File: config.mk
export PLATFORM = asap7
export DESIGN_NAME = sc_score_keeper
export DESIGN_NICKNAME = d
export VERILOG_FILES = /design/src/rtl/sc_score_keeper.sv
export SDC_FILE = /design/constraint.sdc
export NUM_CORES = 1
export LEC_CHECK = 0
export BUFFER_PORTS_ARGS = -buffer_cell BUFx2_ASAP7_75t_R
export CAP_MARGIN = 20
export CORE_UTILIZATION = 41
export CORNER = TC
export DETAILED_ROUTE_END_ITERATION = 12
export HOLD_SLACK_MARGIN = 10.0
export PLACE_DENSITY_LB_ADDON = 0.25
export SYNTH_ARGS = -nofsm -noshare
export SYNTH_HDL_FRONTEND = slang
export SYNTH_SLANG_ARGS = --single-unit
File: constraint.sdc
# times in ps, capacitances in fF
create_clock -name SC_POINTSCOUNTER_CLOCK_50 -period 333 [get_ports SC_POINTSCOUNTER_CLOCK_50]
set_input_delay 16.65 -clock SC_POINTSCOUNTER_CLOCK_50 [delete_from_list [all_inputs] [get_ports SC_POINTSCOUNTER_CLOCK_50]]
set_output_delay 16.65 -clock SC_POINTSCOUNTER_CLOCK_50 [all_outputs]
set_load 10 [all_outputs]
File: src/rtl/sc_score_keeper.sv
// sc_score_keeper
//   Score keeper for one game at a time. Play is armed once level progress
//   reaches a threshold. Each press of the active-low point request adds
//   (current level + 1) to the score, saturating at SCORE_MAX. When the player
//   loses, the final score is folded into the high score. A clear starts a new
//   game and leaves the high score in place.
//
// Ports
//   SC_POINTSCOUNTER_CLOCK_50        in   system clock, rising edge
//   SC_POINTSCOUNTER_RESET_InHigh    in   async reset, active-high
//   SC_SCORE_KEEPER_upCount_inLow    in   point request, one event per high->low
//   SC_SCORE_KEEPER_LevelProgress_In in   level progress, arms play at threshold
//   SC_SCORE_KEEPER_CurrentLvl_In    in   current level, 0-based
//   SC_SCORE_KEEPER_PlayerLose_inLow in   player lost, active-low
//   SC_SCORE_KEEPER_Clear_InHigh     in   synchronous new-game clear
//   SC_SCORE_KEEPER_Score_OutBus     out  current score (registered)
//   SC_SCORE_KEEPER_HighScore_OutBus out  best final score since reset
//   SC_SCORE_KEEPER_Saturated_Out    out  score == SCORE_MAX
//   SC_SCORE_KEEPER_State_Out        out  FSM state
//
// State    | meaning
// IDLE  00 | waiting for level progress to arm play; requests ignored
// RUN   01 | game in progress; requests add points
// GAMEOVER 10 | player lost; score frozen until clear
module sc_score_keeper #(
  parameter int DATAWIDTH_BUS      = 8,
  parameter int SCORE_MAX          = 200,
  parameter int PROGRESS_WIDTH     = 5,
  parameter int PROGRESS_THRESHOLD = 8,
  parameter int LEVEL_WIDTH        = 3
) (
  input  logic                      SC_POINTSCOUNTER_CLOCK_50,
  input  logic                      SC_POINTSCOUNTER_RESET_InHigh,
  input  logic                      SC_SCORE_KEEPER_upCount_inLow,
  input  logic [PROGRESS_WIDTH-1:0] SC_SCORE_KEEPER_LevelProgress_In,
  input  logic [LEVEL_WIDTH-1:0]    SC_SCORE_KEEPER_CurrentLvl_In,
  input  logic                      SC_SCORE_KEEPER_PlayerLose_inLow,
  input  logic                      SC_SCORE_KEEPER_Clear_InHigh,
  output logic [DATAWIDTH_BUS-1:0]  SC_SCORE_KEEPER_Score_OutBus,
  output logic [DATAWIDTH_BUS-1:0]  SC_SCORE_KEEPER_HighScore_OutBus,
  output logic                      SC_SCORE_KEEPER_Saturated_Out,
  output logic [1:0]                SC_SCORE_KEEPER_State_Out
);

  typedef enum logic [1:0] {
    ST_IDLE     = 2'b00,
    ST_RUN      = 2'b01,
    ST_GAMEOVER = 2'b10
  } state_t;

  localparam logic [DATAWIDTH_BUS:0]    MAX_EXT = (DATAWIDTH_BUS+1)'(SCORE_MAX);
  localparam logic [DATAWIDTH_BUS-1:0]  MAX_W   = DATAWIDTH_BUS'(SCORE_MAX);
  localparam logic [PROGRESS_WIDTH-1:0] THRESH  = PROGRESS_WIDTH'(PROGRESS_THRESHOLD);

  state_t                   state_q, state_d;
  logic [DATAWIDTH_BUS-1:0] score_q, score_d;
  logic [DATAWIDTH_BUS-1:0] high_q, high_d;
  logic                     prev_up_q, prev_up_d;

  logic                     up_event;
  logic [DATAWIDTH_BUS:0]   sum_ext;

  // One event per falling edge of the request; holding it low does nothing more.
  assign up_event = prev_up_q & ~SC_SCORE_KEEPER_upCount_inLow;

  // Extra bit keeps the carry so saturation compares against the true sum.
  assign sum_ext = {1'b0, score_q}
                 + (DATAWIDTH_BUS+1)'(SC_SCORE_KEEPER_CurrentLvl_In)
                 + (DATAWIDTH_BUS+1)'(1);

  always_comb begin
    state_d   = state_q;
    score_d   = score_q;
    high_d    = high_q;
    prev_up_d = SC_SCORE_KEEPER_upCount_inLow;

    if (SC_SCORE_KEEPER_Clear_InHigh) begin
      state_d = ST_IDLE;
      score_d = '0;
    end else begin
      unique case (state_q)
        ST_IDLE: begin
          if (SC_SCORE_KEEPER_LevelProgress_In >= THRESH) begin
            state_d = ST_RUN;
          end
        end
        ST_RUN: begin
          // Losing takes priority over a same-cycle point request.
          if (!SC_SCORE_KEEPER_PlayerLose_inLow) begin
            state_d = ST_GAMEOVER;
            if (score_q > high_q) begin
              high_d = score_q;
            end
          end else if (up_event) begin
            if (sum_ext > MAX_EXT) begin
              score_d = MAX_W;
            end else begin
              score_d = sum_ext[DATAWIDTH_BUS-1:0];
            end
          end
        end
        ST_GAMEOVER: begin
          state_d = ST_GAMEOVER;
        end
        default: begin
          state_d = ST_IDLE;
        end
      endcase
    end
  end

  always_ff @(posedge SC_POINTSCOUNTER_CLOCK_50 or posedge SC_POINTSCOUNTER_RESET_InHigh) begin
    if (SC_POINTSCOUNTER_RESET_InHigh) begin
      state_q   <= ST_IDLE;
      score_q   <= '0;
      high_q    <= '0;
      prev_up_q <= 1'b1;
    end else begin
      state_q   <= state_d;
      score_q   <= score_d;
      high_q    <= high_d;
      prev_up_q <= prev_up_d;
    end
  end

  assign SC_SCORE_KEEPER_Score_OutBus     = score_q;
  assign SC_SCORE_KEEPER_HighScore_OutBus = high_q;
  assign SC_SCORE_KEEPER_Saturated_Out    = (score_q == MAX_W);
  assign SC_SCORE_KEEPER_State_Out        = state_q;

endmodule

==> impl_metrics.tcl, run 1 <==
set metrics [dict create \
    r2r_cells 10 \
    synth_top_area_frac 0.368 \
    die-area_um2 79.3 \
    multi_input_area_um2 9.99 \
    routed_wl_um 409 \
    status "complete, no violations" \
    synth.distinct_cells 37 \
    finalCritPeriodShare 0.982 \
    grt_pass1_wl_um 658 \
    clock-root-buffer "BUFx2" \
    dp_hpwl_um 322 \
    hp-start "SC_SCORE_KEEPER_upCount_inLow" \
    clk_pin_slew_ps 35 \
    h-tree-depth 1 \
    die_x_um 8.91 \
    antenna_cells 0 \
    dieHeight_um 8.91 \
    drt-m2-wl_um 151 \
    dp_slack_ps 4.91 \
    cp_top_family "compound AO/OA/AOI/OAI gates" \
    viasPerCell 5.79 \
    track_usage 0.0656 \
    ys.flop_type "DFFASRHQNx1" \
    hold_slack_ps 19.2 \
    worst_hold_path.endpoint "prev_up_q" \
    grt_pass1_vias 1494 \
    criticalPathCategory "reg -> reg" \
    worst-slew-pin-transition_ps 172 \
    wl_m3_um 216 \
    design.portCount 32 \
    cap_violations 0 \
    clkSinkCount 19 \
    row_count 25 \
    critical_path_required_ps 381 \
    synth_most_common_cell "INVx1" \
    slowest_stage "DFFASRHQNx1" \
    core_um2 46.3 \
    hold_violations 0 \
    finalMaxSlewViolations 0 \
    clkLatencyLatePin_ps 47 \
    drt_pass1_iterations 3 \
    yosys-top-cells-area "DFFASRHQNx1 37%, INVx1 5.4%, OA21x2 5.2%, NAND2x1 4.9%, XNOR2x2 3.3%" \
    fmax_mhz 3060 \
    initial_core_util 0.422 \
    drtAntennaViolNets 0 \
    area_growth_pct 30.1 \
    synth_comb_area_leader "simple AND/OR/NAND/NOR gates" \
    wl_per_cell_um 1.56 \
    ys_ff_latch 19 \
    worstPathArrival_ps 375 \
    r2r-end "SC_SCORE_KEEPER_Score_OutBus[0]" \
    cts.path.max_buffers 2 \
    nFillCells 275 \
    fin_setup_tns_ps 0 \
    hold_class "in -> reg" \
    dpl.cell_count 246 \
    yosysSeqAreaShare 0.368 \
    layoutNonFillerInstCount 263 \
    gp_congestion 0.517 \
    crit_cells 10 \
    final_util 0.549 \
    clock_skew_ps 3.73 \
    cp_cell_sequence "AND2x2 > INVx2 > FAx1 > XNOR2x2 > XNOR2x2 > NOR3x1 > MAJx2 > AO22x2 > AO21x1 > AO22x1" \
    synth_fa_ha_area_frac 0.0239 \
    synth_common_cells "24 x INVx1, 19 x DFFASRHQNx1, 11 x NAND2x1" \
    worstSetupEndpointType "flip-flop" \
    drive_above_1_share 0.469 \
    slew-limit-headroom 0.463 \
    synthCells 145 \
    synth_area_um2 19.6 \
    r2r_slack_ps 6 \
    syn_area_per_cell_um2 0.135 \
    register_area_um2 7.20 \
    synth-xor-area-share 0.0753 \
    dr.first_iter.drc_count 22 \
    grt_max_degree 20 \
    crit_fanout 8 \
    synth_compound_area_frac 0.204 \
    synth_top_area_cell "DFFASRHQNx1" \
    nets 228 \
    vias 1523 \
    leakagePower_nw 22.8 \
    cp_num_buf_inv 1 \
    synthSimpleGateAreaFrac 0.207 \
    fin_crit_ps 327 \
    power_density_nw_per_um2 4860 \
    cp_common_cell "XNOR2x2" \
    port_buffers 28 \
    cp-start-kind "flip-flop" \
    setup_viol 0 \
    drc 0 \
    min_path_cells 4 \
    wl_m4_um 26 \
    vdd_drop_max_mv 1.21 \
    rr_startpoint "SC_SCORE_KEEPER_Score_OutBus[0]" \
    rsz0062_at_grt "yes" \
    tritoncts "done" \
    cts_made_buffers 3 \
    cpPeakStageDelay_ps 65 \
    synthArstFlopShare 1.00 \
    yosysWarnings 1 \
    overflow 0 \
    layout_setup_ws_ps 5.90 \
]
## layer usage
layer  global-route usage  share of wire  up-vias
M4                 0.0199          0.064       20
M3                  0.139           0.53       54
M2                  0.137           0.37      854
M7                      0              0        -
M5                 0.0214          0.034        0
M1                      -              -      595
M6                      0              0        0
## worst max-delay path by stage
| stage | start | endpoint | slack (ps) |
|---|---|---|---|
| floorplan | SC_SCORE_KEEPER_Score_OutBus[1] | SC_SCORE_KEEPER_Score_OutBus[5] | -12 |
| global placement | SC_SCORE_KEEPER_Score_OutBus[0] | SC_SCORE_KEEPER_Score_OutBus[5] | 12 |
| detailed placement | SC_SCORE_KEEPER_Score_OutBus[0] | SC_SCORE_KEEPER_Score_OutBus[5] | 5 |
| CTS | SC_SCORE_KEEPER_Score_OutBus[0] | SC_SCORE_KEEPER_Score_OutBus[5] | 1 |
| global route | SC_SCORE_KEEPER_Score_OutBus[0] | SC_SCORE_KEEPER_Score_OutBus[5] | -4 |
| finish | SC_SCORE_KEEPER_Score_OutBus[0] | SC_SCORE_KEEPER_Score_OutBus[0] | 6 |
## metrics by stage
stage	area (um^2)	total power [mW]
floorplan	20.4	0.0705
global placement	24.0	0.0776
detailed placement	24.0	0.0781
CTS	25.2	0.123
global route	25.4	0.127
finish	25.4	0.124
## flip-flops by register name (all words and copies together) (netlist names)
register,cells
prev_up_q,1
SC_SCORE_KEEPER_HighScore_OutBus,8
SC_SCORE_KEEPER_Score_OutBus,8
SC_SCORE_KEEPER_State_Out,2
## placed cells by master (no fill, tap or decap), types with 6 or more instances in the layout
master / synthesis / routed
DFFASRHQNx1: 19 / 19
BUFx2: 2 / 42
AO21x1: 6 / 6
BUFx3: 1 / 14
INVx1: 24 / 23
AND2x2: 7 / 7
OA21x2: 10 / 10
TIEHIx1: 1 / 19
NAND2x1: 11 / 11
## layout make-up
type	count	area share
clock buffers	4	0.0166
well taps	50	0.0573
tie cells	19	0.0327
flip-flops and latches	19	0.283
multi-input cells	89	0.393
inverters	28	0.0516
repair buffers	54	0.166
## worst reg2reg max path, delay by kind of cell, from the launching register on
kind	cells	stage delay [ps]
xor gates and xnor gates	2	72
adders and majority gates	2	53
buffers and inverters	1	10
and+or+nand+nor	2	40
AOI/OAI and AO/OA	3	88
DFF	1	65
## where the power goes
part | leakage, nW | internal (mW) | switching, mW
Combinational | 19.4 | 0.0146 | 0.0207
Sequential | 2.83 | 0.0424 | 0.00160
Clock | 0.512 | 0.0219 | 0.0223
Total | 22.8 | 0.0789 | 0.0446
## repair_timing
action	4_1_cts	5_1_grt
resized for setup	0	1
endpoints found under the setup margin	0	4
hold buffers	11	0
endpoints found under the hold margin	24	0
setup buffers	0	2
## cells by family after synthesis
group                      count (synthesis)
and+or+nand+nor                           43
other                                      1
adders and majority gates                  3
buffers and inverters                     36
DFF                                       19
AOI/OAI and AO/OA                         34
xor gates and xnor gates                   9
Power figures use the tool's default switching activity.
==> inputs of run 2 (changes only) <==
--- a/config.mk
+++ b/config.mk
@@ -7,7 +7,7 @@
 export LEC_CHECK = 0
 export BUFFER_PORTS_ARGS = -buffer_cell BUFx2_ASAP7_75t_R
 export CAP_MARGIN = 20
-export CORE_UTILIZATION = 41
+export CORE_UTILIZATION = 35
 export CORNER = TC
 export DETAILED_ROUTE_END_ITERATION = 12
 export HOLD_SLACK_MARGIN = 10.0
==> impl_metrics.tcl, run 2 (same netlist as run 1, synthesis figures left out) <==
set metrics [dict create \
    fin_crit_ps 328 \
    finalCritPeriodShare 0.986 \
    cts.path.max_buffers 2 \
    hold_violations 0 \
    dpl.cell_count 249 \
    power_density_nw_per_um2 4460 \
    drt_pass1_iterations 3 \
    die-area_um2 89.8 \
    core_um2 53.9 \
    nFillCells 317 \
    rsz0062_at_grt "yes" \
    register_area_um2 7.20 \
    clock-root-buffer "BUFx2" \
    fmax_mhz 3050 \
    initial_core_util 0.363 \
    antenna_cells 0 \
    power_mw 0.114 \
    clock_skew_ps 5.22 \
    viasPerCell 5.81 \
    h-tree-depth 1 \
    port_buffers 28 \
    final_common_cell "BUFx2" \
    criticalPathCategory "reg -> reg" \
    final_util 0.472 \
    row_count 27 \
    worstPathArrival_ps 358 \
    cp-start-kind "flip-flop" \
    drive_above_1_share 0.472 \
    critical_path_required_ps 363 \
    track_usage 0.0586 \
    nets 229 \
    layoutNonFillerInstCount 268 \
    finalMaxSlewViolations 0 \
    status "complete, no violations" \
    gp_congestion 0.511 \
    grt_pass1_vias 1533 \
    grt_pass1_wl_um 664 \
    slew-limit-headroom 0.474 \
    dp_hpwl_um 327 \
    routed_wl_um 420 \
    crit_fanout 14 \
    fin_setup_tns_ps 0 \
    hold_class "in -> reg" \
    worstSetupEndpointType "flip-flop" \
    place_area_um2 24.0 \
    vdd_drop_max_mv 0.991 \
    clkLatencyLatePin_ps 47 \
    wl_per_cell_um 1.57 \
    dieHeight_um 9.47 \
    dr.first_iter.drc_count 24 \
    leakagePower_nw 22.5 \
    final_area_um2 25.4 \
    drtAntennaViolNets 0 \
    die_x_um 9.47 \
    layout_common_cells "43 x BUFx2, 23 x INVx1, 19 x DFFASRHQNx1, 19 x TIEHIx1, 16 x BUFx3" \
    drc 0 \
    setup_viol 0 \
    overflow 0 \
    grt_max_degree 20 \
    multi_input_area_um2 9.99 \
    tritoncts "done" \
    area_growth_pct 30.1 \
    vias 1557 \
    clk_pin_slew_ps 35 \
    worst-slew-pin-transition_ps 168 \
    design.portCount 32 \
    cap_violations 0 \
    clkSinkCount 19 \
    cts_made_buffers 3 \
]
run 2: layout make-up:
class / count / area share
Clock buffer: 4 / 0.0115
Inverter: 28 / 0.0516
Multi-Input combinational cell: 89 / 0.393
Sequential cell: 19 / 0.283
Tap cell: 54 / 0.0619
Tie cell: 19 / 0.0327
Timing Repair Buffer: 55 / 0.167
run 2: what timing repair did:
action                                  CTS  global route
hold endpoints to repair                 23             0
setup buffers                             0             4
gates resized for setup                   1             0
pin swaps                                 4             3
hold buffers                             11             0
endpoints found under the setup margin    1             4
run 2: final timing paths:
kind / depth (start not counted) / start / slack, ps / end
worst max-delay path: 7 / SC_SCORE_KEEPER_HighScore_OutBus[7] / 5 / SC_SCORE_KEEPER_HighScore_OutBus[3]
worst min-delay path: 4 / SC_SCORE_KEEPER_upCount_inLow / 17 / prev_up_q
worst max register to register: 7 / SC_SCORE_KEEPER_HighScore_OutBus[7] / 5 / SC_SCORE_KEEPER_HighScore_OutBus[3]
worst min register to register: 2 / SC_SCORE_KEEPER_HighScore_OutBus[1] / 80 / SC_SCORE_KEEPER_HighScore_OutBus[1]
max in group asynchronous: 3 / SC_POINTSCOUNTER_RESET_InHigh / 242 / prev_up_q
min in group asynchronous: 3 / SC_POINTSCOUNTER_RESET_InHigh / 21 / SC_SCORE_KEEPER_State_Out[0]
run 2: through the flow:
stage	setup slack [ps]	hold WS (ps)
2_1_floorplan	-11.7	6.27
3_3_place_gp	9.09	23.6
3_5_place_dp	1.78	23.7
4_1_cts	1.08	16.8
5_1_grt	-2.75	17.6
6_report	4.71	16.7
run 2: routing by layer:
layer	wire [um]	GRT usage
M2	152	0.110
M3	231	0.138
M4	20	0.0111
M5	15	0.0213
M6	0	0
M7	0	0
run 2: critical path: stages (launching register included):
cell and delay, ps:
DFFASRHQNx1 73, XOR2x1 31, OR4x1 47, OR5x1 45
AND5x1 30, OA21x2 39, NAND2x1 19, OA21x2 24
run 2: where the power goes:
group	internal [mW]	switching, mW	leakage, nW
clock network	0.0123	0.0215	0.273
registers	0.0424	0.00161	2.83
logic	0.0147	0.0210	19.4
==> inputs of run 3 (changes only) <==
--- a/config.mk
+++ b/config.mk
@@ -6,8 +6,7 @@
 export NUM_CORES = 1
 export LEC_CHECK = 0
 export BUFFER_PORTS_ARGS = -buffer_cell BUFx2_ASAP7_75t_R
-export CAP_MARGIN = 20
-export CORE_UTILIZATION = 35
+export CORE_UTILIZATION = 30
 export CORNER = TC
 export DETAILED_ROUTE_END_ITERATION = 12
 export HOLD_SLACK_MARGIN = 10.0
==> constraint.sdc (replaced) <==
# times in ps, capacitances in fF
create_clock -name SC_POINTSCOUNTER_CLOCK_50 -period 333 [get_ports SC_POINTSCOUNTER_CLOCK_50]
set_input_delay 66.6 -clock SC_POINTSCOUNTER_CLOCK_50 [delete_from_list [all_inputs] [get_ports SC_POINTSCOUNTER_CLOCK_50]]
set_output_delay 66.6 -clock SC_POINTSCOUNTER_CLOCK_50 [all_outputs]
set_load 10 [all_outputs]
==> impl_metrics.tcl, run 3 (same netlist as run 1, synthesis figures left out) <==
set metrics [dict create \
    status "complete, no violations" \
    layout_setup_ws_ps 8.11 \
    r2r_slack_ps 8 \
    clkSinkCount 19 \
    rr_startpoint "SC_SCORE_KEEPER_Score_OutBus[0]" \
    drtAntennaViolNets 0 \
    power_mw 0.111 \
    fin_crit_ps 325 \
    hold_class "in -> reg" \
    final_common_cell "BUFx2" \
    worst-slew-pin-transition_ps 172 \
    r2r_cells 10 \
    grt_max_degree 20 \
    drc 0 \
    initial_core_util 0.310 \
    wl_per_cell_um 1.50 \
    dp_slack_ps -26.8 \
    drt_pass1_iterations 2 \
    drt-m2-wl_um 166 \
    routed_wl_um 394 \
    rsz0062_at_grt "yes" \
    fmax_mhz 3080 \
    cpPeakStageDelay_ps 86 \
    core_um2 63.0 \
    die-area_um2 101 \
    nets 219 \
    design.portCount 32 \
    cts.path.max_buffers 2 \
    dp_hpwl_um 316 \
    viasPerCell 5.72 \
    final_util 0.395 \
    drive_above_1_share 0.451 \
    nFillCells 362 \
    multi_input_area_um2 9.99 \
    h-tree-depth 1 \
    hp-start "SC_SCORE_KEEPER_upCount_inLow" \
    vias 1498 \
    cp_cell_sequence "BUFx3 > AND4x1 > AND4x2 > BUFx4f" \
    wl_m3_um 178 \
    clkLatencyLatePin_ps 46 \
    r2r-end "SC_SCORE_KEEPER_Score_OutBus[5]" \
    layout_common_cells "31 x BUFx2, 22 x INVx1, 19 x DFFASRHQNx1, 19 x TIEHIx1, 17 x BUFx3" \
    row_count 29 \
    cp-start-kind "flip-flop" \
    register_area_um2 7.20 \
    grt_pass1_vias 1382 \
    overflow 0 \
    min_path_cells 1 \
    area_growth_pct 27.4 \
    slew-limit-headroom 0.462 \
    slowest_stage "DFFASRHQNx1" \
    hold_violations 0 \
    cap_violations 0 \
    dr.first_iter.drc_count 12 \
    gp_congestion 0.504 \
    die_x_um 10.1 \
    vdd_drop_max_mv 1.34 \
    clock-root-buffer "BUFx2" \
    worstSetupEndpointType "output port" \
    crit_fanout 6 \
    wl_m4_um 32 \
    dieHeight_um 10.1 \
    finalCritPeriodShare 0.976 \
    power_density_nw_per_um2 4460 \
    clock_skew_ps 3.41 \
    grt_pass1_wl_um 625 \
    criticalPathCategory "reg -> out" \
    cts_made_buffers 3 \
    worst_hold_path.endpoint "prev_up_q" \
    setup_viol 0 \
    worstPathArrival_ps 258 \
    track_usage 0.0490 \
    leakagePower_nw 21.9 \
    tritoncts "done" \
    antenna_cells 0 \
    finalMaxSlewViolations 0 \
    port_buffers 28 \
    critical_path_required_ps 266 \
    clk_pin_slew_ps 34 \
]
## run 3: changes by cell type in the layout (fill, tap and decap cells not counted)
cell / before / now
BUFx3: 16 / 17
BUFx4f: 0 / 1
BUFx2: 43 / 31
INVx2: 4 / 5
INVx1: 23 / 22
## run 3: critical path, delay by kind of cell, from the launching register on
family	cells	cell delay (ps)
flip-flops	1	86
AND/OR/NAND/NOR	2	67
buffers and inverters	2	58
## run 3: layout make-up
cell class | instances | share of cell area
tie cells | 19 | 0.0334
multi-input cells | 89 | 0.401
repair buffers | 45 | 0.143
well taps | 58 | 0.0679
clock buffers | 4 | 0.0117
inverters | 28 | 0.0533
flip-flops and latches | 19 | 0.289
## run 3: how the worst max path moves through the flow
stage                                          start                         endpoint  cells after the start
CTS                  SC_SCORE_KEEPER_Score_OutBus[3]    SC_SCORE_KEEPER_Saturated_Out                      5
floorplan            SC_SCORE_KEEPER_Score_OutBus[1]  SC_SCORE_KEEPER_Score_OutBus[5]                      9
finish               SC_SCORE_KEEPER_Score_OutBus[2]    SC_SCORE_KEEPER_Saturated_Out                      4
global route         SC_SCORE_KEEPER_Score_OutBus[0]  SC_SCORE_KEEPER_Score_OutBus[5]                     10
detailed placement  SC_SCORE_KEEPER_CurrentLvl_In[0]  SC_SCORE_KEEPER_Score_OutBus[5]                     12
global placement    SC_SCORE_KEEPER_CurrentLvl_In[0]  SC_SCORE_KEEPER_Score_OutBus[5]                     12
## run 3: what timing repair did
item / in CTS / in global routing
hold buffers: 0 / 0
resized for setup: 2 / 2
gates cloned: 0 / 0
hold endpoints to repair: 0 / 0
endpoints found under the setup margin: 1 / 4
setup buffers: 1 / 0
pin swaps: 0 / 6
## run 3: metrics by stage
step | instances | TNS (ps) | hold WS [ps] | area, um^2
floorplan | 163 | -26.3 | 56.2 | 20.4
global placement | 257 | -95.2 | 69.7 | 24.5
detailed placement | 257 | -103 | 69.6 | 24.5
CTS | 262 | 0 | 15.9 | 24.9
global route | 262 | -2.90 | 13.7 | 24.9
finish | 262 | 0 | 16.7 | 24.9
## run 3: report_power, final
| part | internal (mW) | switching, mW |
|---|---|---|
| clock network | 0.0123 | 0.0215 |
| registers | 0.0424 | 0.00175 |
| logic | 0.0133 | 0.0198 |
## run 3: metal layers
layer	track usage	part of all wire	vias up
M1	-	-	577
M4	0.0191	0.081	16
M2	0.114	0.42	841
M3	0.0894	0.45	64
M6	0	0	0
M7	0	0	-
M5	0.0182	0.043	0
